Note: the PDK is modified. The flow below ran on ASAP7 with modified .lib files, in which the cells' delays, pin capacitances and power were randomly rescaled. The results are therefore not those of the original ASAP7. The other PDK files (.lef, .gds, wire RC) are unchanged.

--- config.mk ---
export PLATFORM = asap7
export DESIGN_NAME = pw_store_ctrl
export DESIGN_NICKNAME = d
export VERILOG_FILES = /design/src/rtl/keylime_pkg.sv /design/src/rtl/pw_store_ctrl.sv
export SDC_FILE = /design/constraint.sdc
export NUM_CORES = 1
export LEC_CHECK = 0
export BC_NLDM_LIB_FILES = /design/modified/asap7sc7p5t_AO_RVT_FF_nldm_211120.lib /design/modified/asap7sc7p5t_INVBUF_RVT_FF_nldm_220122.lib /design/modified/asap7sc7p5t_OA_RVT_FF_nldm_211120.lib /design/modified/asap7sc7p5t_SIMPLE_RVT_FF_nldm_211120.lib /design/modified/asap7sc7p5t_SEQ_RVT_FF_nldm_220123.lib
export BUFFER_PORTS_ARGS = -buffer_cell BUFx2_ASAP7_75t_R
export CORE_UTILIZATION = 40
export CORNER = BC
export DETAILED_ROUTE_END_ITERATION = 8
export PLACE_DENSITY = 0.65
export SETUP_SLACK_MARGIN = 20.0
export SYNTH_ARGS = -nofsm -noshare
export SYNTH_HDL_FRONTEND = slang
export SYNTH_SLANG_ARGS = --single-unit
--- constraint.sdc ---
# times in ps, capacitances in fF
create_clock -name clk -period 234 [get_ports clk]
set_input_delay 70.2 -clock clk [delete_from_list [all_inputs] [get_ports clk]]
set_output_delay 70.2 -clock clk [all_outputs]
set_load 3 [all_outputs]
--- src/rtl/keylime_pkg.sv ---
// Shared types for the password-manager storage path: command opcodes,
// response status codes and the sequencer state encoding.
package keylime_pkg;

  typedef enum logic [1:0] {
    OP_STORE = 2'b00,
    OP_GET   = 2'b01,
    OP_ERASE = 2'b10,
    OP_RSVD  = 2'b11
  } cmd_op_e;

  typedef enum logic [1:0] {
    ST_OK      = 2'b00,
    ST_EMPTY   = 2'b01,
    ST_UNK_CMD = 2'b10
  } rsp_status_e;

  typedef enum logic [1:0] {
    S_IDLE,
    S_WRITE,
    S_READ,
    S_RESP
  } state_e;

endpackage

--- src/rtl/pw_store_ctrl.sv ---
// Command sequencer between the password-manager FSM and the storage memory:
// serialises passwords into memory beats, tracks slot occupancy, one response per command.
module pw_store_ctrl
  import keylime_pkg::*;
#(
  parameter int unsigned DATA_WIDTH = 128,
  parameter int unsigned MEM_WIDTH  = 32,
  parameter int unsigned SLOTS      = 16
) (
  input  logic                                                     clk,
  input  logic                                                     rst_n,
  input  logic                                                     cmd_valid,
  output logic                                                     cmd_ready,
  input  logic [1:0]                                               cmd_op,
  input  logic [$clog2(SLOTS)-1:0]                                 cmd_slot,
  input  logic [DATA_WIDTH-1:0]                                    cmd_data,
  output logic                                                     rsp_valid,
  input  logic                                                     rsp_ready,
  output logic [1:0]                                               rsp_status,
  output logic [DATA_WIDTH-1:0]                                    rsp_data,
  output logic                                                     mem_req,
  output logic                                                     mem_we,
  output logic [$clog2(SLOTS)+$clog2(DATA_WIDTH/MEM_WIDTH)-1:0]    mem_addr,
  output logic [MEM_WIDTH-1:0]                                     mem_wdata,
  input  logic                                                     mem_gnt,
  input  logic                                                     mem_rvalid,
  input  logic [MEM_WIDTH-1:0]                                     mem_rdata
);

  localparam int unsigned BEATS = DATA_WIDTH / MEM_WIDTH;
  localparam int unsigned SW    = $clog2(SLOTS);
  localparam int unsigned BW    = $clog2(BEATS);
  localparam int unsigned CW    = BW + 1;
  localparam logic [CW-1:0] LAST   = CW'(BEATS - 1);
  localparam logic [CW-1:0] NBEATS = CW'(BEATS);
  localparam logic [CW-1:0] ONE    = CW'(1);

  state_e                          state_q, state_d;
  cmd_op_e                         op_in;
  logic [SW-1:0]                   slot_q;
  logic [BEATS-1:0][MEM_WIDTH-1:0] data_q;
  logic [BEATS-1:0][MEM_WIDTH-1:0] asm_q;
  logic [CW-1:0]                   beat_q;
  logic [CW-1:0]                   ret_q;
  logic [SLOTS-1:0]                valid_q;
  rsp_status_e                     status_q;
  logic [BW-1:0]                   beat_idx;
  logic [BW-1:0]                   ret_idx;
  logic                            rd_gnt;
  logic                            rd_ret;

  assign op_in    = cmd_op_e'(cmd_op);
  assign beat_idx = beat_q[BW-1:0];
  assign ret_idx  = ret_q[BW-1:0];
  assign rd_gnt   = (state_q == S_READ) && mem_gnt && (beat_q != NBEATS);
  // A return is only accepted while a granted read is still outstanding.
  assign rd_ret   = (state_q == S_READ) && mem_rvalid && (ret_q != beat_q);

  always_ff @(posedge clk or negedge rst_n) begin
    if (!rst_n) state_q <= S_IDLE;
    else        state_q <= state_d;
  end

  always_comb begin
    state_d = state_q;
    case (state_q)
      S_IDLE: begin
        if (cmd_valid) begin
          case (op_in)
            OP_STORE: state_d = S_WRITE;
            OP_GET:   state_d = valid_q[cmd_slot] ? S_READ : S_RESP;
            default:  state_d = S_RESP;
          endcase
        end
      end
      S_WRITE: if (mem_gnt && (beat_q == LAST)) state_d = S_RESP;
      S_READ:  if (rd_ret && (ret_q == LAST))   state_d = S_RESP;
      S_RESP:  if (rsp_ready)                   state_d = S_IDLE;
      default: state_d = S_IDLE;
    endcase
  end

  always_ff @(posedge clk or negedge rst_n) begin
    if (!rst_n) begin
      slot_q   <= '0;
      data_q   <= '0;
      asm_q    <= '0;
      beat_q   <= '0;
      ret_q    <= '0;
      valid_q  <= '0;
      status_q <= ST_OK;
    end else begin
      case (state_q)
        S_IDLE: begin
          if (cmd_valid) begin
            slot_q <= cmd_slot;
            data_q <= cmd_data;
            asm_q  <= '0;
            beat_q <= '0;
            ret_q  <= '0;
            case (op_in)
              OP_STORE: status_q <= ST_OK;
              OP_GET:   status_q <= valid_q[cmd_slot] ? ST_OK : ST_EMPTY;
              OP_ERASE: begin
                valid_q[cmd_slot] <= 1'b0;
                status_q          <= ST_OK;
              end
              default:  status_q <= ST_UNK_CMD;
            endcase
          end
        end
        S_WRITE: begin
          if (mem_gnt) begin
            beat_q <= beat_q + ONE;
            if (beat_q == LAST) valid_q[slot_q] <= 1'b1;
          end
        end
        S_READ: begin
          if (rd_gnt) beat_q <= beat_q + ONE;
          if (rd_ret) begin
            asm_q[ret_idx] <= mem_rdata;
            ret_q          <= ret_q + ONE;
          end
        end
        default: ;
      endcase
    end
  end

  assign cmd_ready  = (state_q == S_IDLE);
  assign rsp_valid  = (state_q == S_RESP);
  assign rsp_status = status_q;
  assign rsp_data   = (state_q == S_RESP) ? asm_q : '0;
  assign mem_req    = (state_q == S_WRITE) || ((state_q == S_READ) && (beat_q != NBEATS));
  assign mem_we     = (state_q == S_WRITE);
  assign mem_addr   = {slot_q, beat_idx};
  assign mem_wdata  = mem_we ? data_q[beat_idx] : '0;

endmodule

--- asap7_excerpts/config.mk ---
# From asap7/config.mk (excerpt)
# The design's config.mk overrides what is set with ?=.
export DONT_USE_CELLS          = *x1p*_ASAP7* *xp*_ASAP7*
export DONT_USE_CELLS          += SDF* ICG*
export IO_PLACER_H             ?= M4
export IO_PLACER_V             ?= M5
export MIN_ROUTING_LAYER       ?= M2
export MIN_CLK_ROUTING_LAYER   ?= M4
export MAX_ROUTING_LAYER       ?= M7
--- asap7_excerpts/tech.lef ---
# From asap7/lef/asap7_tech_1x_201209.lef (excerpt)
LAYER M1
  TYPE ROUTING ;
  DIRECTION VERTICAL ;
  PITCH 0.036 ;
  WIDTH 0.018 ;
END M1
LAYER M2
  TYPE ROUTING ;
  DIRECTION HORIZONTAL ;
  WIDTH 0.018 ;
  PITCH 0.045 0.036 ;
END M2
LAYER M3
  TYPE ROUTING ;
  DIRECTION VERTICAL ;
  PITCH 0.036 ;
  WIDTH 0.018 ;
END M3
LAYER M4
  TYPE ROUTING ;
  DIRECTION HORIZONTAL ;
  PITCH 0.048 ;
  WIDTH 0.024 ;
END M4
LAYER M5
  TYPE ROUTING ;
  DIRECTION VERTICAL ;
  PITCH 0.048 ;
  WIDTH 0.024 ;
END M5
LAYER M6
  TYPE ROUTING ;
  DIRECTION HORIZONTAL ;
  PITCH 0.064 ;
  WIDTH 0.032 ;
END M6
LAYER M7
  TYPE ROUTING ;
  DIRECTION VERTICAL ;
  PITCH 0.064 ;
  WIDTH 0.032 ;
  TYPE ROUTING ;
  DIRECTION VERTICAL ;
END M7
# From asap7/lef/asap7sc7p5t_28_R_1x_220121a.lef (excerpt)
SITE asap7sc7p5t
  CLASS CORE ;
  SIZE 0.054 BY 0.270 ;
END asap7sc7p5t
--- asap7_excerpts/setRC.tcl ---
# From asap7/setRC.tcl (excerpt)
# kohm/um and fF/um, for estimates until the routed wires are extracted.
set_layer_rc -layer M2 -resistance 4.62311E-02 -capacitance 1.84542E-01
set_layer_rc -layer M3 -resistance 3.63251E-02 -capacitance 1.53955E-01
set_layer_rc -layer M4 -resistance 2.03083E-02 -capacitance 1.89434E-01
set_layer_rc -layer M5 -resistance 1.93005E-02 -capacitance 1.71593E-01
set_layer_rc -layer M6 -resistance 1.18619E-02 -capacitance 1.76146E-01
set_layer_rc -layer M7 -resistance 1.25311E-02 -capacitance 1.47030E-01
set_wire_rc -signal -resistance 3.23151E-02 -capacitance 1.73323E-01
set_wire_rc -clock -resistance 5.13971E-02 -capacitance 1.44549E-01
--- asap7_excerpts/modified/cells.lib ---
/* Modified .lib (not the original ASAP7 values) */
/* An excerpt, not the whole library; the values are the modified ones that the flow read. It holds,
   for a selection of cell families, the type with the most instances after synthesis of the first
   run. It also covers part of the worst setup path after layout of the first run. Delay tables are
   given for some arcs of that path, cut to the rows and columns near its slews and loads. Where
   several tables fit an arc's edges, the slowest sets its delay; tables that set no delay on this
   path are left out. Further tables are examples, with their first few index points only. All files
   have the units and conditions of the first. Everything else is left out. */
/* /design/modified/asap7sc7p5t_AO_RVT_FF_nldm_211120.lib (modified) */
library (asap7sc7p5t_AO_RVT_FF_nldm_211120) {
  delay_model : table_lookup;
  capacitive_load_unit (1,ff);
  leakage_power_unit : "1pW";
  time_unit : "1ps";
  voltage_unit : "1V";
  input_threshold_pct_fall : 50;
  input_threshold_pct_rise : 50;
  nom_voltage : 0.77;
  output_threshold_pct_fall : 50;
  output_threshold_pct_rise : 50;
  slew_lower_threshold_pct_fall : 10;
  slew_lower_threshold_pct_rise : 10;
  slew_upper_threshold_pct_fall : 90;
  slew_upper_threshold_pct_rise : 90;
  lu_table_template (delay_template_7x7_x1) {
    variable_1 : input_net_transition;
    variable_2 : total_output_net_capacitance;
  }
  power_lut_template (power_template_7x7_x1) {
    variable_1 : input_transition_time;
    variable_2 : total_output_net_capacitance;
  }
  cell (AO21x1_ASAP7_75t_R) {
    area : 0.08748;
    leakage_power () {
      value : 62.3315;
    }
    pin (Y) {
      direction : output;
      function : "(A1 * A2) + (B)";
      timing () {
        related_pin : "A1";
        timing_sense : positive_unate;
        timing_type : combinational;
        cell_rise (delay_template_7x7_x1) {
          index_1 ("5, 10, 20");
          index_2 ("0.72, 1.44, 2.88");
          values ( \
            "17.4738, 20.6974, 26.4712", \
            "18.718, 21.9468, 27.713", \
            "20.778, 24.0659, 29.8934" \
          );
        }
      }
      internal_power () {
        related_pin : "B";
        when : "(!A1 * !A2)";
        rise_power (power_template_7x7_x1) {
          index_1 ("5, 10, 20");
          index_2 ("0.72, 1.44, 2.88");
          values ( \
            "0.112107, 0.117381, 0.121954", \
            "0.106724, 0.111064, 0.115798", \
            "0.103572, 0.107506, 0.112505" \
          );
        }
      }
    }
    pin (A1) {
      direction : input;
      capacitance : 0.589008;
      rise_capacitance : 0.589008;
      fall_capacitance : 0.581017;
    }
    pin (A2) {
      direction : input;
      capacitance : 0.602464;
      rise_capacitance : 0.602464;
      fall_capacitance : 0.602301;
    }
    pin (B) {
      direction : input;
      capacitance : 0.60274;
      rise_capacitance : 0.595477;
      fall_capacitance : 0.60274;
    }
  }
}
/* /design/modified/asap7sc7p5t_INVBUF_RVT_FF_nldm_220122.lib (modified) */
library (asap7sc7p5t_INVBUF_RVT_FF_nldm_211120) {
  lu_table_template (delay_template_7x7_x1) {
    variable_1 : input_net_transition;
    variable_2 : total_output_net_capacitance;
  }
  cell (BUFx2_ASAP7_75t_R) {
    area : 0.0729;
    leakage_power () {
      value : 46.0987;
    }
    pin (Y) {
      direction : output;
      function : "A";
    }
    pin (A) {
      direction : input;
      capacitance : 0.473174;
      rise_capacitance : 0.473174;
      fall_capacitance : 0.472899;
    }
  }
  cell (BUFx6f_ASAP7_75t_R) {
    area : 0.1458;
    pin (Y) {
      direction : output;
      function : "A";
      timing () {
        related_pin : "A";
        timing_sense : positive_unate;
        timing_type : combinational;
        cell_rise (delay_template_7x7_x1) {
          index_1 ("5, 10, 20");
          index_2 ("5.76, 11.52, 23.04");
          values ( \
            "13.651, 16.7647, 22.4837", \
            "15.312, 18.3987, 24.1153", \
            "18.0201, 21.1202, 26.8714" \
          );
        }
      }
    }
    pin (A) {
      direction : input;
      capacitance : 1.09319;
      rise_capacitance : 1.09319;
      fall_capacitance : 1.09029;
    }
  }
  cell (INVx1_ASAP7_75t_R) {
    area : 0.04374;
    leakage_power () {
      value : 14.3511;
    }
    pin (Y) {
      direction : output;
      function : "!A";
      timing () {
        related_pin : "A";
        timing_sense : negative_unate;
        timing_type : combinational;
        cell_rise (delay_template_7x7_x1) {
          index_1 ("5, 10, 20");
          index_2 ("0.72, 1.44");
          values ( \
            "7.31025, 10.0899", \
            "9.39056, 12.4568", \
            "12.3346, 16.4075" \
          );
        }
      }
    }
    pin (A) {
      direction : input;
      capacitance : 0.581159;
      rise_capacitance : 0.581126;
      fall_capacitance : 0.581159;
    }
  }
}
/* /design/modified/asap7sc7p5t_OA_RVT_FF_nldm_211120.lib (modified) */
library (asap7sc7p5t_OA_RVT_FF_nldm_211120) {
  lu_table_template (delay_template_7x7_x1) {
    variable_1 : input_net_transition;
    variable_2 : total_output_net_capacitance;
  }
  cell (OA211x2_ASAP7_75t_R) {
    area : 0.11664;
    leakage_power () {
      value : 54.935;
    }
    pin (Y) {
      direction : output;
      function : "(A1 * B * C) + (A2 * B * C)";
      timing () {
        related_pin : "B";
        timing_sense : positive_unate;
        timing_type : combinational;
        when : "(A1 * A2 * C)";
        cell_fall (delay_template_7x7_x1) {
          index_1 ("10, 20");
          index_2 ("1.44, 2.88, 5.76");
          values ( \
            "38.8309, 42.943, 49.4976", \
            "43.3035, 47.4215, 53.9786" \
          );
        }
      }
    }
    pin (A1) {
      direction : input;
      capacitance : 0.459991;
      rise_capacitance : 0.456143;
      fall_capacitance : 0.459991;
    }
    pin (A2) {
      direction : input;
      capacitance : 0.484856;
      rise_capacitance : 0.484557;
      fall_capacitance : 0.484856;
    }
    pin (B) {
      direction : input;
      capacitance : 0.371464;
      rise_capacitance : 0.371464;
      fall_capacitance : 0.365747;
    }
    pin (C) {
      direction : input;
      capacitance : 0.380172;
      rise_capacitance : 0.380172;
      fall_capacitance : 0.373271;
    }
  }
}
/* /design/modified/asap7sc7p5t_SIMPLE_RVT_FF_nldm_211120.lib (modified) */
library (asap7sc7p5t_SIMPLE_RVT_FF_nldm_250407) {
  lu_table_template (delay_template_7x7) {
    variable_1 : input_net_transition;
    variable_2 : total_output_net_capacitance;
  }
  power_lut_template (power_template_7x7) {
    variable_1 : input_transition_time;
    variable_2 : total_output_net_capacitance;
  }
  cell (AND2x2_ASAP7_75t_R) {
    area : 0.08748;
    cell_leakage_power : 36.5558;
    leakage_power () {
      value : 36.5558;
    }
    pin (Y) {
      direction : output;
      function : "(A * B)";
      timing () {
        related_pin : "A";
        timing_sense : positive_unate;
        timing_type : combinational;
        cell_rise (delay_template_7x7) {
          index_1 ("5, 10");
          index_2 ("1.44, 2.88");
          values ( \
            "15.5394, 18.2002", \
            "16.5766, 19.2349" \
          );
        }
      }
      internal_power () {
        related_pin : "B";
        rise_power (power_template_7x7) {
          index_1 ("5, 10");
          index_2 ("1.44, 2.88, 5.76");
          values ( \
            "0.843112, 0.871267, 0.898366", \
            "0.830363, 0.854973, 0.884814" \
          );
        }
      }
    }
    pin (A) {
      direction : input;
      capacitance : 0.593803;
      rise_capacitance : 0.593803;
      fall_capacitance : 0.581948;
    }
    pin (B) {
      direction : input;
      capacitance : 0.605862;
      rise_capacitance : 0.604946;
      fall_capacitance : 0.605862;
    }
  }
  cell (NAND2x1_ASAP7_75t_R) {
    area : 0.08748;
    cell_leakage_power : 64.9903;
    leakage_power () {
      value : 64.9903;
    }
    pin (Y) {
      direction : output;
      function : "(!A) + (!B)";
      timing () {
        related_pin : "B";
        timing_sense : negative_unate;
        timing_type : combinational;
        cell_fall (delay_template_7x7) {
          index_1 ("20, 40, 80");
          index_2 ("0.72, 1.44");
          values ( \
            "9.25756, 12.2492", \
            "11.087, 15.1018", \
            "12.9057, 18.0923" \
          );
        }
      }
    }
    pin (A) {
      direction : input;
      capacitance : 1.24083;
      rise_capacitance : 1.24083;
      fall_capacitance : 1.20211;
    }
    pin (B) {
      direction : input;
      capacitance : 1.24263;
      rise_capacitance : 1.24078;
      fall_capacitance : 1.24263;
    }
  }
  cell (NOR2x1_ASAP7_75t_R) {
    area : 0.08748;
    cell_leakage_power : 20.1841;
    leakage_power () {
      value : 20.1841;
    }
    pin (Y) {
      direction : output;
      function : "(!A * !B)";
      timing () {
        related_pin : "A";
        timing_sense : negative_unate;
        timing_type : combinational;
        cell_rise (delay_template_7x7) {
          index_1 ("5, 10, 20");
          index_2 ("0.72, 1.44, 2.88");
          values ( \
            "8.10003, 10.3552, 14.766", \
            "9.55497, 11.8821, 16.315", \
            "11.4294, 14.204, 19.1297" \
          );
        }
      }
    }
    pin (A) {
      direction : input;
      capacitance : 0.936918;
      rise_capacitance : 0.905365;
      fall_capacitance : 0.936918;
    }
    pin (B) {
      direction : input;
      capacitance : 0.949603;
      rise_capacitance : 0.949603;
      fall_capacitance : 0.947918;
    }
  }
  cell (OR2x2_ASAP7_75t_R) {
    area : 0.08748;
    cell_leakage_power : 66.2154;
    leakage_power () {
      value : 66.2154;
    }
    pin (Y) {
      direction : output;
      function : "(A) + (B)";
      timing () {
        related_pin : "A";
        timing_sense : positive_unate;
        timing_type : combinational;
        cell_rise (delay_template_7x7) {
          index_1 ("5, 10");
          index_2 ("1.44, 2.88, 5.76");
          values ( \
            "19.9972, 23.2946, 29.1075", \
            "22.1822, 25.471, 31.2948" \
          );
        }
      }
    }
    pin (A) {
      direction : input;
      capacitance : 0.516707;
      rise_capacitance : 0.50536;
      fall_capacitance : 0.516707;
    }
    pin (B) {
      direction : input;
      capacitance : 0.514838;
      rise_capacitance : 0.514838;
      fall_capacitance : 0.514324;
    }
  }
  cell (TIEHIx1_ASAP7_75t_R) {
    area : 0.04374;
    cell_leakage_power : 0.501611;
    leakage_power () {
      value : 0.501611;
    }
    pin (H) {
      direction : output;
      function : "1";
    }
  }
  cell (XNOR2x2_ASAP7_75t_R) {
    area : 0.16038;
    cell_leakage_power : 92.619;
    leakage_power () {
      value : 92.619;
    }
    pin (Y) {
      direction : output;
      function : "(A * B) + (!A * !B)";
      timing () {
        related_pin : "A";
        timing_sense : non_unate;
        timing_type : combinational;
        cell_rise (delay_template_7x7) {
          index_1 ("5, 10");
          index_2 ("1.44, 2.88");
          values ( \
            "21.3574, 23.6928", \
            "22.5474, 24.8884" \
          );
        }
      }
    }
    pin (A) {
      direction : input;
      capacitance : 1.27704;
      rise_capacitance : 1.26948;
      fall_capacitance : 1.27704;
    }
    pin (B) {
      direction : input;
      capacitance : 1.19692;
      rise_capacitance : 1.19692;
      fall_capacitance : 1.0835;
    }
  }
}
/* /design/modified/asap7sc7p5t_SEQ_RVT_FF_nldm_220123.lib (modified) */
library (asap7sc7p5t_SEQ_RVT_FF_nldm_220123) {
  lu_table_template (delay_template_7x7) {
    variable_1 : input_net_transition;
    variable_2 : total_output_net_capacitance;
  }
  power_lut_template (passive_power_template_7x1) {
    variable_1 : input_transition_time;
  }
  cell (DFFASRHQNx1_ASAP7_75t_R) {
    area : 0.37908;
    leakage_power () {
      value : 156.35;
    }
    pin (QN) {
      direction : output;
      function : "IQN";
      timing () {
        related_pin : "CLK";
        timing_sense : non_unate;
        timing_type : rising_edge;
        cell_rise (delay_template_7x7) {
          index_1 ("10, 20");
          index_2 ("0.72, 1.44");
          values ( \
            "33.8439, 36.9609", \
            "36.2268, 39.3441" \
          );
        }
      }
    }
    pin (CLK) {
      direction : input;
      capacitance : 0.427679;
      rise_capacitance : 0.427679;
      fall_capacitance : 0.427514;
      internal_power () {
        when : "(!D * !RESETN * !SETN * !QN)";
        rise_power (passive_power_template_7x1) {
          index_1 ("5, 10");
          values ( \
            "0.505095, 0.497787" \
          );
        }
      }
    }
    pin (D) {
      direction : input;
      capacitance : 0.529915;
      rise_capacitance : 0.529915;
      fall_capacitance : 0.527434;
    }
    pin (RESETN) {
      direction : input;
      capacitance : 0.682473;
      rise_capacitance : 0.682473;
      fall_capacitance : 0.680258;
    }
    pin (SETN) {
      direction : input;
      capacitance : 0.989791;
      rise_capacitance : 0.987793;
      fall_capacitance : 0.989791;
    }
    ff (IQN,IQNN) {
      clear : "!SETN";
      clocked_on : "CLK";
      next_state : "!D";
      preset : "!RESETN";
    }
  }
}
The following results are with the modified .lib, not the original.
=== After elaboration in Yosys (flattened, before gate mapping) ===
Index checks and enable logic that the tools add are counted.

* Flip-flop bits (word level): 286
* Output and inout bits: 172
* Input port bits: 172

* Bitwise logic cells: 3
* Add/subtract/negate cells: 2
* Muxes and demuxes: 36
* Equal/unequal tests: 18
* Reduce and logical (&&, ||, !) cells: 22
* $lt $le $gt $ge: 7

{| class="wikitable"
|+ Operators with widths
! operator !! count
|-
| 2-to-1 mux 128 bit || 3
|-
| one-hot mux 128 bit (2 select lines) || 1
|-
| bitwise mux 128 bit || 1
|-
| 2-to-1 mux 32 bit || 3
|-
| binary-select mux 32 bit (select 2 bit) || 1
|-
| demux 32 bit (select 2 bit) || 1
|-
| 2-to-1 mux 16 bit || 4
|-
| one-hot mux 16 bit (2 select lines) || 1
|-
| bitwise AND 16 bit || 1
|-
| inverter 16 bit || 1
|-
| bitwise OR 16 bit || 1
|-
| 2-to-1 mux 3 bit || 4
|-
| inequality test 2 x 1 -> 1 bit (second input constant) || 6
|-
| logical AND 1 bit || 10
|-
| less-than comparator 4 x 5 -> 1 bit (second input constant) || 2
|-
| one-hot mux 3 bit (3 select lines) || 1
|-
| demux 1 bit (select 4 bit) || 2
|-
| greater-or-equal comparator 4 x 1 -> 1 bit (second input constant) || 2
|-
| 2-to-1 mux 2 bit || 4
|-
| one-hot mux 2 bit (2 select lines) || 2
|-
| one-hot mux 2 bit (4 select lines) || 1
|-
| AND reduction 4 bit || 2
|-
| adder 3 x 1 -> 3 bit (second input constant) || 2
|-
| equality test 2 bit (second input constant) || 3
|-
| other kinds (18) || 29
|}

=== Depth between registers and ports, before layout ===
Gate-level depths: netlist of the first run.

* Word-level depth: 9
* Depth in mapped cells: 7

=== Worst setup path before layout of the first run ===
Ideal clock, no wire load.

* Path kind: register to output
* From: reg state_q[0]
* To: out mem_wdata[10]
* Cell stages (with the launch flop): 8
* Required time: 163.8 ps
* Setup slack: -26.6 ps
* Arrival: 190.4 ps
* Cells stage by stage: DFFASRHQNx1 -> BUFx4f -> INVx1 -> NAND2x1 -> INVx1 -> BUFx2 -> BUFx2 -> OA21x2

* Word-level cells in the longest chain between the ends: 2

{| class="wikitable"
|+ Ends and longest elaborated chain
! what !! RTL line !! source
|-
| from (decl) || pw_store_ctrl.sv:38 || <nowiki>state_e state_q, state_d;</nowiki>
|-
| from (signal assigned) || pw_store_ctrl.sv:61 || <nowiki>else state_q <= state_d;</nowiki>
|-
| equality test 2 x 1 -> 1 bit || pw_store_ctrl.sv:135 || <nowiki>assign mem_we = (state_q == S_WRITE);</nowiki>
|-
| via mem_we || pw_store_ctrl.sv:22 || <nowiki>output logic mem_we,</nowiki>
|-
| 2-to-1 mux 32 bit || pw_store_ctrl.sv:137 || <nowiki>assign mem_wdata = mem_we ? data_q[beat_idx] : '0;</nowiki>
|-
| to (decl) || pw_store_ctrl.sv:24 || <nowiki>output logic [MEM_WIDTH-1:0] mem_wdata,</nowiki>
|}

The timed path passes the listed nets, and every way through them passes these cells.

=== Worst setup path after layout of the first run ===
* From: reg beat_q[1]
* To: out mem_wdata[7]

* Word-level cells in the longest chain between the ends: 3

{| class="wikitable"
|+ Ends and longest elaborated chain
! what !! RTL line !! source
|-
| from (decl) || pw_store_ctrl.sv:43 || <nowiki>logic [CW-1:0] beat_q;</nowiki>
|-
| from (signal assigned) || pw_store_ctrl.sv:114 || <nowiki>beat_q <= beat_q + ONE;</nowiki>
|-
| from (signal assigned) || pw_store_ctrl.sv:119 || <nowiki>if (rd_gnt) beat_q <= beat_q + ONE;</nowiki>
|-
| binary-select mux 32 bit (select 2 bit) || pw_store_ctrl.sv:137 ||
|-
| 2-to-1 mux 32 bit (implied by the code) || pw_store_ctrl.sv:137 ||
|-
| 2-to-1 mux 32 bit || pw_store_ctrl.sv:137 ||
|}

Every way passes these cells. The select of a mux whose other input is x is not followed.

=== The excerpt's cells in the synthesized netlist of the first run ===
{| class="wikitable"
|+ Cells by type
! library cell !! count !! area of all instances (um^2)
|-
| DFFASRHQNx1 || 286 || 108.417
|-
| INVx1 || 217 || 9.492
|-
| AND2x2 || 206 || 18.021
|-
| AO21x1 || 160 || 13.997
|-
| BUFx2 || 93 || 6.780
|-
| NAND2x1 || 86 || 7.523
|-
| NOR2x1 || 70 || 6.124
|-
| OA211x2 || 69 || 8.048
|-
| BUFx6f || 3 || 0.437
|-
| OR2x2 || 3 || 0.262
|-
| XNOR2x2 || 2 || 0.321
|-
| TIEHIx1 || 1 || 0.044
|-
| other types (27) || 245 || 28.912
|-
| total || 1441 || 208.377
|}

=== Slew, load and delay along the final worst setup path of the first run ===
With extracted wires. A load is pins plus wire; the timer also models wire resistance, so a delay can differ from the table's value at that load.

* Path kind: register to output
* Clock arrival at the launching flip-flop: 66.1 ps

{| class="wikitable"
|+ Arcs
! library cell !! timing arc !! edge in and out !! input wire delay (ps) !! slew at the input (ps) !! output load (fF) !! arc delay (ps) !! arrival at the output (ps)
|-
| DFFASRHQNx1 || CLK->QN || rise->rise || 0.0 || 11.9 || 1.21 || 36.4 || 102.5
|-
| BUFx6f || A->Y || rise->rise || 0.1 || 14.6 || 14.81 || 20.1 || 122.7
|-
| BUFx12f || A->Y || rise->rise || 2.7 || 22.3 || 27.20 || 19.3 || 144.7
|-
| NAND2x1 || B->Y || rise->fall || 10.8 || 39.6 || 0.50 || 9.8 || 165.3
|-
| OA211x2 || B->Y || fall->fall || 0.0 || 13.4 || 1.54 || 40.6 || 205.9
|-
| OA21x2 || A2->Y || fall->fall || 0.3 || 16.6 || 1.36 || 28.7 || 234.9
|-
| BUFx6f || A->Y || fall->fall || 0.2 || 11.3 || 3.18 || 14.7 || 249.8
|}

* Arrival: 250.0 ps
* Required time: 163.8 ps
* Setup slack: -86.2 ps

The following results are with the modified .lib, not the original.
==> results of run 1 <==
-- logic make-up (layout without fill, tap and decap cells) --
group,Yosys count,count (layout),share of synthesized area
flip-flops,286,286,0.5203
other,1,286,0.0002099
AND/OR/NAND/NOR,397,397,0.1688
buffers and inverters,330,755,0.08760
AO/OA/AOI/OAI,424,424,0.2208
XOR/XNOR,3,3,0.002379
-- cell usage after synthesis --
master	n
BUFx3	13
INVx1	217
OR4x1	1
XNOR2x2	2
AND3x1	21
BUFx6f	3
NAND3x1	1
OR5x1	1
AO33x2	3
BUFx4f	3
AO22x2	19
AO221x1	1
BUFx2	93
XNOR2x1	1
NAND2x1	86
OA211x2	69
AND2x4	1
TIEHIx1	1
INVx2	1
AOI211x1	1
NOR2x1	70
AO21x1	160
OA21x2	35
OA31x2	1
AO32x1	64
OAI22x1	1
OA22x2	1
OR2x2	3
AND4x1	4
AOI21x1	16
AND2x2	206
OR3x1	2
DFFASRHQNx1	286
AO222x2	1
AO21x2	2
OAI21x1	2
AO211x2	1
AO22x1	47
NAND3x2	1
-- sequential cells by signal, summed over array words and instances, names as in the netlist --
signal	count
slot_q	4
beat_q	3
rsp_status	2
asm_q	128
data_q	128
state_q	2
valid_q	16
ret_q	3
-- worst paths after layout --
kind	end	startpoint	slack, ps
max reg2reg	asm_q[66]	beat_q[1]	-31
min reg2reg	data_q[112]	data_q[112]	54
max	mem_wdata[7]	beat_q[1]	-86
max in group asynchronous	data_q[88]	rst_n	134
min	asm_q[6]	rst_n	10
min in group clk	data_q[6]	cmd_data[6]	22
-- power by group --
group / leakage [nW] / total (mW) / switching (mW) / internal [mW]
Combinational: 76.0 / 6.13 / 2.76 / 3.37
Sequential: 25.7 / 4.53 / 0.387 / 4.14
Clock: 3.37 / 1.29 / 0.595 / 0.696
-- area by class of cell --
cell class | instances | share of cell area
Clock buffer | 25 | 0.02106
Clock inverter | 7 | 0.002533
Inverter | 218 | 0.03377
Multi-Input combinational cell | 824 | 0.3067
Sequential cell | 286 | 0.3693
Tap cell | 168 | 0.01669
Tie cell | 286 | 0.04261
Timing Repair Buffer | 502 | 0.2060
Timing Repair inverter | 3 | 0.001390
-- per-layer routing --
layer  share of wire  track usage
M2              0.33       0.2533
M3              0.51       0.2569
M4              0.12      0.03586
M5             0.037      0.02494
M6                 0            0
M7                 0            0
-- timing repair --
action,in CTS,in global routing
setup buffers,29,6
endpoints found under the setup margin,362,455
gates cloned,29,2
pin swaps,10,8
resized for setup,619,42
-- stage by stage --
| stage | cell area, µm² | total power, mW |
|---|---|---|
| after floorplan | 231.5 | 8.564 |
| after global placement | 258.8 | 9.226 |
| after detailed placement | 258.8 | 9.264 |
| after CTS | 291.5 | 11.83 |
| after global routing | 293.6 | 12.26 |
| final | 293.6 | 11.95 |
==> impl_metrics.py, run 1 <==
metrics = {
    "outcome": {
        "status": "finished, violations left",
        "violations": "negative setup slack",
    },
    "power_and_ir_drop": {
        "leakagePower_nw": 105.2,
        "ir_drop_uv": 10820,
        "powerDensity_nw_per_um2": 40700,
    },
    "timing": {
        "finalHoldViolCount": 0,
        "drv_slew": 0,
        "setup_slack_ps": -86.23,
        "rsz0062_at_grt": "true",
        "skew_ps": 5.496,
        "setup_tns_ps": -15149,
        "max_freq_mhz": 3123,
        "post-route-period-util": 1.368,
        "worstMarginPinSlew_ps": 132.5,
        "maxSlewHeadroom": 0.5861,
        "period_minus_slack_ps": 320.2,
        "whs_ps": 9.749,
        "setup_violations": 408,
    },
    "finish": {
        "drive_gt1_frac": 0.4203,
        "seq_area_um2": 108.4,
        "antenna_cells": 0,
        "areaGrowthSynthToFinish_pct": 40.90,
        "stdcell_count": 2319,
        "fillers": 2433,
        "multiInputGateArea_um2": 90.05,
        "fin_util": 0.5681,
        "layout.nets": 2311,
        "final_cell_mix": "286 x DFFASRHQNx1, 286 x TIEHIx1, 227 x BUFx6f",
    },
    "critical_path": {
        "crit_type": "reg -> out",
        "critPathLaunchType": "flip-flop",
        "arrival_ps": 250,
        "crit_slowest_cell": "OA211x2",
        "cpPeakStageDelay_ps": 41,
        "path_depth": 6,
        "crit_required_ps": 164,
        "cp_common_cell": "BUFx6f",
        "cp_top_family": "compound AO/OA/AOI/OAI gates",
        "cp_num_buf_inv": 3,
        "crit_fanout": 26,
        "cp_cell_sequence": "BUFx6f -> BUFx12f -> NAND2x1 -> OA211x2 -> OA21x2 -> BUFx6f",
        "r2r_cells": 9,
        "end_kind": "output port",
    },
    "placement": {
        "port_buffers": 343,
        "placed_cells": 2221,
        "routabilityCongestion": 0.5609,
        "dpl.hpwl_mm": 4.299,
        "pre_cts_slack_ps": -18.88,
    },
    "route": {
        "wl_m4_um": 763,
        "drt_wl_total_mm": 6.147,
        "antenna_left": 0,
        "wl_m3_mm": 3.156,
        "drc_errors": 0,
        "drt_iter0_drc": 473,
        "drt-wirelength-per-cell_um": 2.651,
        "m2Wirelength_mm": 2.001,
        "vias": 16520,
        "viasPerCell": 7.124,
        "first_pass_iters": 4,
    },
    "synth": {
        "syn_area_um2": 208.4,
        "yosys.area.top_type": "DFFASRHQNx1",
        "synth_warnings": 1,
        "synth_cells": 1441,
        "syn_avg_cell_area_um2": 0.1446,
        "synth.distinct_cells": 39,
        "synthTopCellsByArea": "DFFASRHQNx1 52%, AND2x2 8.6%, AO21x1 6.7%, INVx1 4.6%, OA211x2 3.9%",
        "ys_ff_latch": 286,
        "ys_seq_area_frac": 0.5203,
        "netlist.area_leader.share": 0.5203,
    },
    "clock_tree": {
        "cts_tree": "built",
        "clk_latency_ps": 68,
        "cts.path.max_buffers": 3,
        "cts.clk_slew.worst_paths_ps": 12,
        "numCtsBuffers": 18,
        "postCtsHoldBufs": 0,
        "h-tree-depth": 1,
        "cts.sinks": 286,
        "cts_root_buffer": "BUFx8",
    },
    "grt": {
        "grt_overflow": 0,
        "grt_max_degree": 71,
        "grt_pass1_wl_mm": 9.038,
        "grt_pass1_vias": 15190,
        "track_usage": 0.1175,
    },
    "floorplanning": {
        "std_cell_rows": 84,
        "start_util": 0.4032,
        "die_area_um2": 616.2,
        "die_width_um": 24.82,
        "pin_count": 344,
        "die_h_um": 24.82,
        "core_um2": 516.8,
    },
    "flow_run": {
        "max-cap-violations": 0,
    },
    "worst_hold_path": {
        "hold_class": "in -> async",
    },
}
No activity file was read; power rests on OpenSTA's default activity.
==> inputs of run 2 (changes only) <==
--- a/config.mk
+++ b/config.mk
@@ -5,12 +5,14 @@
 export SDC_FILE = /design/constraint.sdc
 export NUM_CORES = 1
 export LEC_CHECK = 0
+export ABC_AREA = 1
 export BC_NLDM_LIB_FILES = /design/modified/asap7sc7p5t_AO_RVT_FF_nldm_211120.lib /design/modified/asap7sc7p5t_INVBUF_RVT_FF_nldm_220122.lib /design/modified/asap7sc7p5t_OA_RVT_FF_nldm_211120.lib /design/modified/asap7sc7p5t_SIMPLE_RVT_FF_nldm_211120.lib /design/modified/asap7sc7p5t_SEQ_RVT_FF_nldm_220123.lib
 export BUFFER_PORTS_ARGS = -buffer_cell BUFx2_ASAP7_75t_R
+export CORE_MARGIN = 1
 export CORE_UTILIZATION = 40
 export CORNER = BC
+export CTS_BUF_LIST = BUFx8_ASAP7_75t_R
 export DETAILED_ROUTE_END_ITERATION = 8
-export PLACE_DENSITY = 0.65
 export SETUP_SLACK_MARGIN = 20.0
 export SYNTH_ARGS = -nofsm -noshare
 export SYNTH_HDL_FRONTEND = slang
The following results are with the modified .lib, not the original.
==> run 2 against run 1 <==
- the run still ends with negative setup slack unresolved
- register-to-register slack got worse by 16 ps
- global-route usage shrank 0.083 points
- clock power grew 16%
- count of clock-buffer cells in the layout rose by 23
- total power increased by 8.3%
- cell count is 2.8% higher
- highest routed layer is now M6
==> impl_metrics.py, run 2 <==
metrics = {
    "timing": {
        "max_freq_mhz": 3119,
        "whs_ps": 14.88,
        "maxSlewHeadroom": 0.7109,
        "post-route-period-util": 1.370,
        "setup_violations": 362,
        "setup_tns_ps": -17032,
        "setup_slack_ps": -86.65,
        "finalHoldViolCount": 0,
        "rsz0062_at_grt": "true",
        "drv_slew": 0,
        "period_minus_slack_ps": 320.7,
        "skew_ps": 3.456,
        "worstMarginPinSlew_ps": 92.52,
    },
    "finish": {
        "stdcell_area_um2": 317.2,
        "stdcell_count": 2384,
        "fillers": 2641,
        "layout.nets": 2364,
        "top_regs": "asm_q x128, data_q x128, valid_q x16",
        "drive_gt1_frac": 0.4128,
        "areaGrowthSynthToFinish_pct": 47.23,
        "final_cell_mix": "286 x DFFASRHQNx1, 286 x TIEHIx1, 264 x AO21x1",
        "antenna_cells": 0,
    },
    "clock_tree": {
        "numCtsBuffers": 38,
        "postCtsHoldBufs": 0,
        "h-tree-depth": 2,
        "cts.path.max_buffers": 3,
        "cts_root_buffer": "BUFx8",
        "clk_latency_ps": 65,
        "cts.sinks": 286,
        "cts_tree": "built",
        "cts.clk_slew.worst_paths_ps": 11,
    },
    "synth": {
        "synthTopCellsByArea": "DFFASRHQNx1 50%, NOR2x1 12%, AO21x1 11%, OAI22x1 8.9%, BUFx2 3.2%",
        "syn_area_um2": 215.4,
        "synth_cells": 1404,
        "synth_ff_type": "DFFASRHQNx1",
        "ys_top_cells_by_count": "305 x NOR2x1, 286 x DFFASRHQNx1, 271 x AO21x1",
        "netlist.area_leader.share": 0.5032,
        "ys_ff_latch": 286,
        "ys_async_sr_fraction": 1.000,
        "yosysMostFrequentCell": "NOR2x1",
        "synth_warnings": 1,
        "syn_avg_cell_area_um2": 0.1534,
        "yosys.area.top_type": "DFFASRHQNx1",
        "ys_seq_area_frac": 0.5032,
        "synth.distinct_cells": 26,
    },
    "critical_path": {
        "crit_required_ps": 164,
        "critPathLaunchType": "flip-flop",
        "crit_fanout": 12,
        "end_kind": "output port",
        "arrival_ps": 250,
        "crit_type": "reg -> out",
    },
    "floorplanning": {
        "std_cell_rows": 85,
        "die_width_um": 25.21,
        "pin_count": 344,
        "core_um2": 531.7,
        "die_area_um2": 635.4,
        "start_util": 0.4052,
        "die_h_um": 25.21,
    },
    "power_and_ir_drop": {
        "ir_drop_uv": 10110,
        "leakagePower_nw": 106.7,
        "powerDensity_nw_per_um2": 40780,
    },
    "placement": {
        "placed_area_um2": 261.9,
        "routabilityCongestion": 0.5649,
        "port_buffers": 343,
        "placed_cells": 2184,
        "pre_cts_slack_ps": -20.12,
        "dpl.hpwl_mm": 4.415,
    },
    "grt": {
        "grt_pass1_vias": 15480,
        "track_usage": 0.1167,
        "grt_pass1_wl_mm": 9.288,
        "grt_max_degree": 50,
        "grt_overflow": 0,
    },
    "route": {
        "antenna_left": 0,
        "drt_wl_total_mm": 6.708,
        "viasPerCell": 7.292,
        "first_pass_iters": 4,
        "vias": 17380,
        "drc_errors": 0,
        "drt_iter0_drc": 315,
        "drt-wirelength-per-cell_um": 2.814,
    },
    "flow_run": {
        "max-cap-violations": 0,
    },
    "outcome": {
        "status": "finished, violations left",
        "violations": "negative setup slack",
    },
    "worst_hold_path": {
        "hold_class": "in -> async",
    },
}
[run 2: power breakdown]
part / internal (mW) / switching [mW] / leakage, nW
clock: 0.884 / 0.614 / 4.04
combinational: 3.45 / 3.28 / 77.3
sequential: 4.00 / 0.710 / 25.4
total: 8.33 / 4.61 / 107
[run 2: worst paths after layout]
kind,slack (ps),end,startpoint,cells past startpoint
max reg2reg,-47,asm_q[59],beat_q[1],12
max,-87,mem_wdata[17],beat_q[0],6
min in group clk,24,data_q[72],cmd_data[72],2
min,15,valid_q[10],rst_n,1
min reg2reg,37,valid_q[0],valid_q[0],1
max in group asynchronous,134,data_q[27],rst_n,2
[run 2: final cells by class]
| cell class | instances | area [µm²] | area share |
|---|---|---|---|
| tie | 286 | 12.51 | 0.03944 |
| sequential | 286 | 108.4 | 0.3418 |
| inverter | 49 | 2.552 | 0.008044 |
| multi-input combinational | 944 | 106.1 | 0.3345 |
| clock inverter | 14 | 0.7582 | 0.002390 |
| clock buffer | 48 | 8.398 | 0.02648 |
| timing repair inverter | 2 | 0.2479 | 0.0007814 |
| tap | 170 | 4.957 | 0.01563 |
| timing repair buffer | 585 | 73.25 | 0.2309 |
[run 2: worst max-delay path: stages, from the launching register on]
cell and delay (ps):
DFFASRHQNx1 38, BUFx6f 20, BUFx12f 20, AO21x1 27, AO21x1 28, AOI21x1 19, BUFx3 21
[run 2: logic make-up (layout without fill, tap and decap cells)]
| logic type | after synthesis | after routing | share of synthesized area |
|---|---|---|---|
| other | 1 | 286 | 0.0002030 |
| xor gates and xnor gates | 4 | 4 | 0.003113 |
| AOI/OAI and AO/OA | 508 | 508 | 0.2551 |
| buffers and inverters | 173 | 698 | 0.06003 |
| and+or+nand+nor | 432 | 432 | 0.1783 |
| DFF | 286 | 286 | 0.5032 |
[run 2: timing repair]
action                                 in CTS  in global routing
setup endpoints to repair                 319                455
gates cloned                               22                 40
endpoints found under the hold margin       0                  0
pin swaps                                  10                 52
resized for setup                         448                307
setup buffers                              30                 46
[run 2: per-stage QoR]
step,util,power (mW)
6_report,0.5966,12.94
5_1_grt,0.5966,13.27
4_1_cts,0.5536,11.98
3_5_place_dp,0.4926,9.492
3_3_place_gp,0.4926,9.463
2_1_floorplan,-,8.596
[run 2: per-layer routing]
layer	share of wire	track usage	wire, µm	vias up
M7	0	0	0	-
M6	0.00045	0	3	0
M5	0.039	0.03498	261	2
M4	0.12	0.04276	807	236
M3	0.50	0.2361	3339	1319
M2	0.34	0.2587	2296	9776
M1	-	-	-	6050
==> inputs of run 3 (changes only) <==
--- a/config.mk
+++ b/config.mk
@@ -9,10 +9,12 @@
 export BC_NLDM_LIB_FILES = /design/modified/asap7sc7p5t_AO_RVT_FF_nldm_211120.lib /design/modified/asap7sc7p5t_INVBUF_RVT_FF_nldm_220122.lib /design/modified/asap7sc7p5t_OA_RVT_FF_nldm_211120.lib /design/modified/asap7sc7p5t_SIMPLE_RVT_FF_nldm_211120.lib /design/modified/asap7sc7p5t_SEQ_RVT_FF_nldm_220123.lib
 export BUFFER_PORTS_ARGS = -buffer_cell BUFx2_ASAP7_75t_R
 export CORE_MARGIN = 1
-export CORE_UTILIZATION = 40
+export CORE_UTILIZATION = 52
 export CORNER = BC
 export CTS_BUF_LIST = BUFx8_ASAP7_75t_R
+export CTS_CLUSTER_DIAMETER = 20
 export DETAILED_ROUTE_END_ITERATION = 8
+export PLACE_DENSITY = 0.8
 export SETUP_SLACK_MARGIN = 20.0
 export SYNTH_ARGS = -nofsm -noshare
 export SYNTH_HDL_FRONTEND = slang
The following results are with the modified .lib, not the original.
==> run 3 against run 2 <==
- the flow still finishes with violations (negative setup slack)
- highest routed layer is now M5
- maximum frequency is 1.8% higher
- largest cell class unchanged
- critical path depth is 1 lower
- routed wire length is 8.0% lower
- non-clock buffer count is 102 lower
- critical path type unchanged
- largest power group unchanged
==> impl_metrics.py, run 3 (synthesized netlist as in run 2, its figures left out) <==
metrics = {
    "outcome": {
        "status": "finished, violations left",
        "violations": "negative setup slack",
    },
    "clock_tree": {
        "h-tree-depth": 2,
        "cts.sinks": 286,
        "cts.path.max_buffers": 3,
        "numCtsBuffers": 37,
        "cts.clk_slew.worst_paths_ps": 12,
        "clk_latency_ps": 64,
        "cts_tree": "built",
        "postCtsHoldBufs": 0,
        "cts_root_buffer": "BUFx8",
    },
    "timing": {
        "drv_slew": 0,
        "worstMarginPinSlew_ps": 131.1,
        "rsz0062_at_grt": "true",
        "whs_ps": 12.49,
        "post-route-period-util": 1.346,
        "setup_violations": 263,
        "period_minus_slack_ps": 314.9,
        "skew_ps": 3.508,
        "maxSlewHeadroom": 0.5904,
        "max_freq_mhz": 3175,
        "finalHoldViolCount": 0,
        "setup_tns_ps": -10775,
        "setup_slack_ps": -80.93,
    },
    "power_and_ir_drop": {
        "leakagePower_nw": 94.96,
        "powerDensity_nw_per_um2": 40620,
        "ir_drop_uv": 13830,
    },
    "route": {
        "drt_wl_total_mm": 6.174,
        "drt_iter0_drc": 422,
        "drc_errors": 0,
        "drt-wirelength-per-cell_um": 2.727,
        "viasPerCell": 7.546,
        "antenna_left": 0,
        "vias": 17080,
        "first_pass_iters": 4,
    },
    "floorplanning": {
        "die_h_um": 22.35,
        "std_cell_rows": 75,
        "die_area_um2": 499.7,
        "die_width_um": 22.35,
        "pin_count": 344,
        "start_util": 0.5240,
        "core_um2": 411.2,
    },
    "worst_hold_path": {
        "hold_class": "in -> async",
    },
    "grt": {
        "grt_pass1_wl_mm": 9.011,
        "track_usage": 0.1411,
        "grt_max_degree": 52,
        "grt_pass1_vias": 15690,
        "grt_overflow": 0,
    },
    "critical_path": {
        "crit_fanout": 36,
        "crit_required_ps": 164,
        "arrival_ps": 245,
        "critPathLaunchType": "flip-flop",
        "end_kind": "output port",
        "crit_type": "reg -> out",
    },
    "finish": {
        "seq_area_um2": 108.4,
        "drive_gt1_frac": 0.3623,
        "final_cell_mix": "286 x DFFASRHQNx1, 286 x TIEHIx1, 269 x AO21x1",
        "fin_util": 0.7230,
        "layout.nets": 2261,
        "multiInputGateArea_um2": 103.8,
        "areaGrowthSynthToFinish_pct": 37.99,
        "top_regs": "asm_q x128, data_q x128, valid_q x16",
        "antenna_cells": 0,
        "fillers": 1747,
    },
    "placement": {
        "routabilityCongestion": 0.5681,
        "dpl.hpwl_mm": 4.067,
        "pre_cts_slack_ps": -27.41,
        "port_buffers": 343,
    },
    "flow_run": {
        "max-cap-violations": 0,
    },
}
==> run 3: area by class of cell <==
class,instances,area share
inverter,49,0.008485
timing repair inverter,2,0.001128
tap,150,0.01471
clock buffer,47,0.02766
timing repair buffer,483,0.1892
clock inverter,17,0.002992
sequential,286,0.3647
multi-input combinational,944,0.3490
tie,286,0.04208
==> run 3: what timing repair did <==
action | CTS | global route
setup endpoints to repair | 338 | 448
pin swaps | 10 | 29
gates resized for setup | 455 | 95
setup buffers | 16 | 11
gates cloned | 19 | 5
==> run 3: stage by stage <==
step | cell area [µm²] | std cells | power (mW)
after detailed placement | 259.6 | 2149 | 9.366
after global routing | 297.3 | 2264 | 12.35
final | 297.3 | 2264 | 12.08
after global placement | 259.6 | 2149 | 9.304
after CTS | 290.8 | 2248 | 11.71
after floorplan | 232.2 | 1689 | 8.596
==> run 3: worst max-delay path, cell delays in order (launching register included) <==
cell and delay [ps]:
DFFASRHQNx1 41, BUFx10 25, AO21x1 32, AO21x1 30, AOI21x1 16, BUFx3 19
==> run 3: final timing paths <==
kind | from | to | slack, ps | depth (start not counted)
hold reg to reg | valid_q[0] | valid_q[0] | 37 | 1
min in group clk | cmd_data[3] | data_q[3] | 26 | 2
setup reg to reg | beat_q[1] | asm_q[21] | -11 | 9
max in group asynchronous | rst_n | asm_q[119] | 135 | 2
hold / removal | rst_n | slot_q[3] | 12 | 1
setup / recovery | beat_q[1] | mem_wdata[3] | -81 | 5
==> run 3: where the power goes <==
part           total [mW]  internal, mW  switching (mW)
clock                1.48         0.870           0.607
combinational        5.91          2.83            3.09
sequential           4.69          4.00           0.688
total                12.1          7.69            4.38
==> run 3: per-layer routing <==
| layer | up-vias | track usage | wire length, µm |
|---|---|---|---|
| M1 | 5847 | - | - |
| M3 | 1663 | 0.2966 | 3201 |
| M7 | - | 0 | 0 |
| M2 | 9329 | 0.3028 | 1800 |
| M6 | 0 | 0 | 0 |
| M4 | 245 | 0.06201 | 966 |
| M5 | 0 | 0.03000 | 206 |
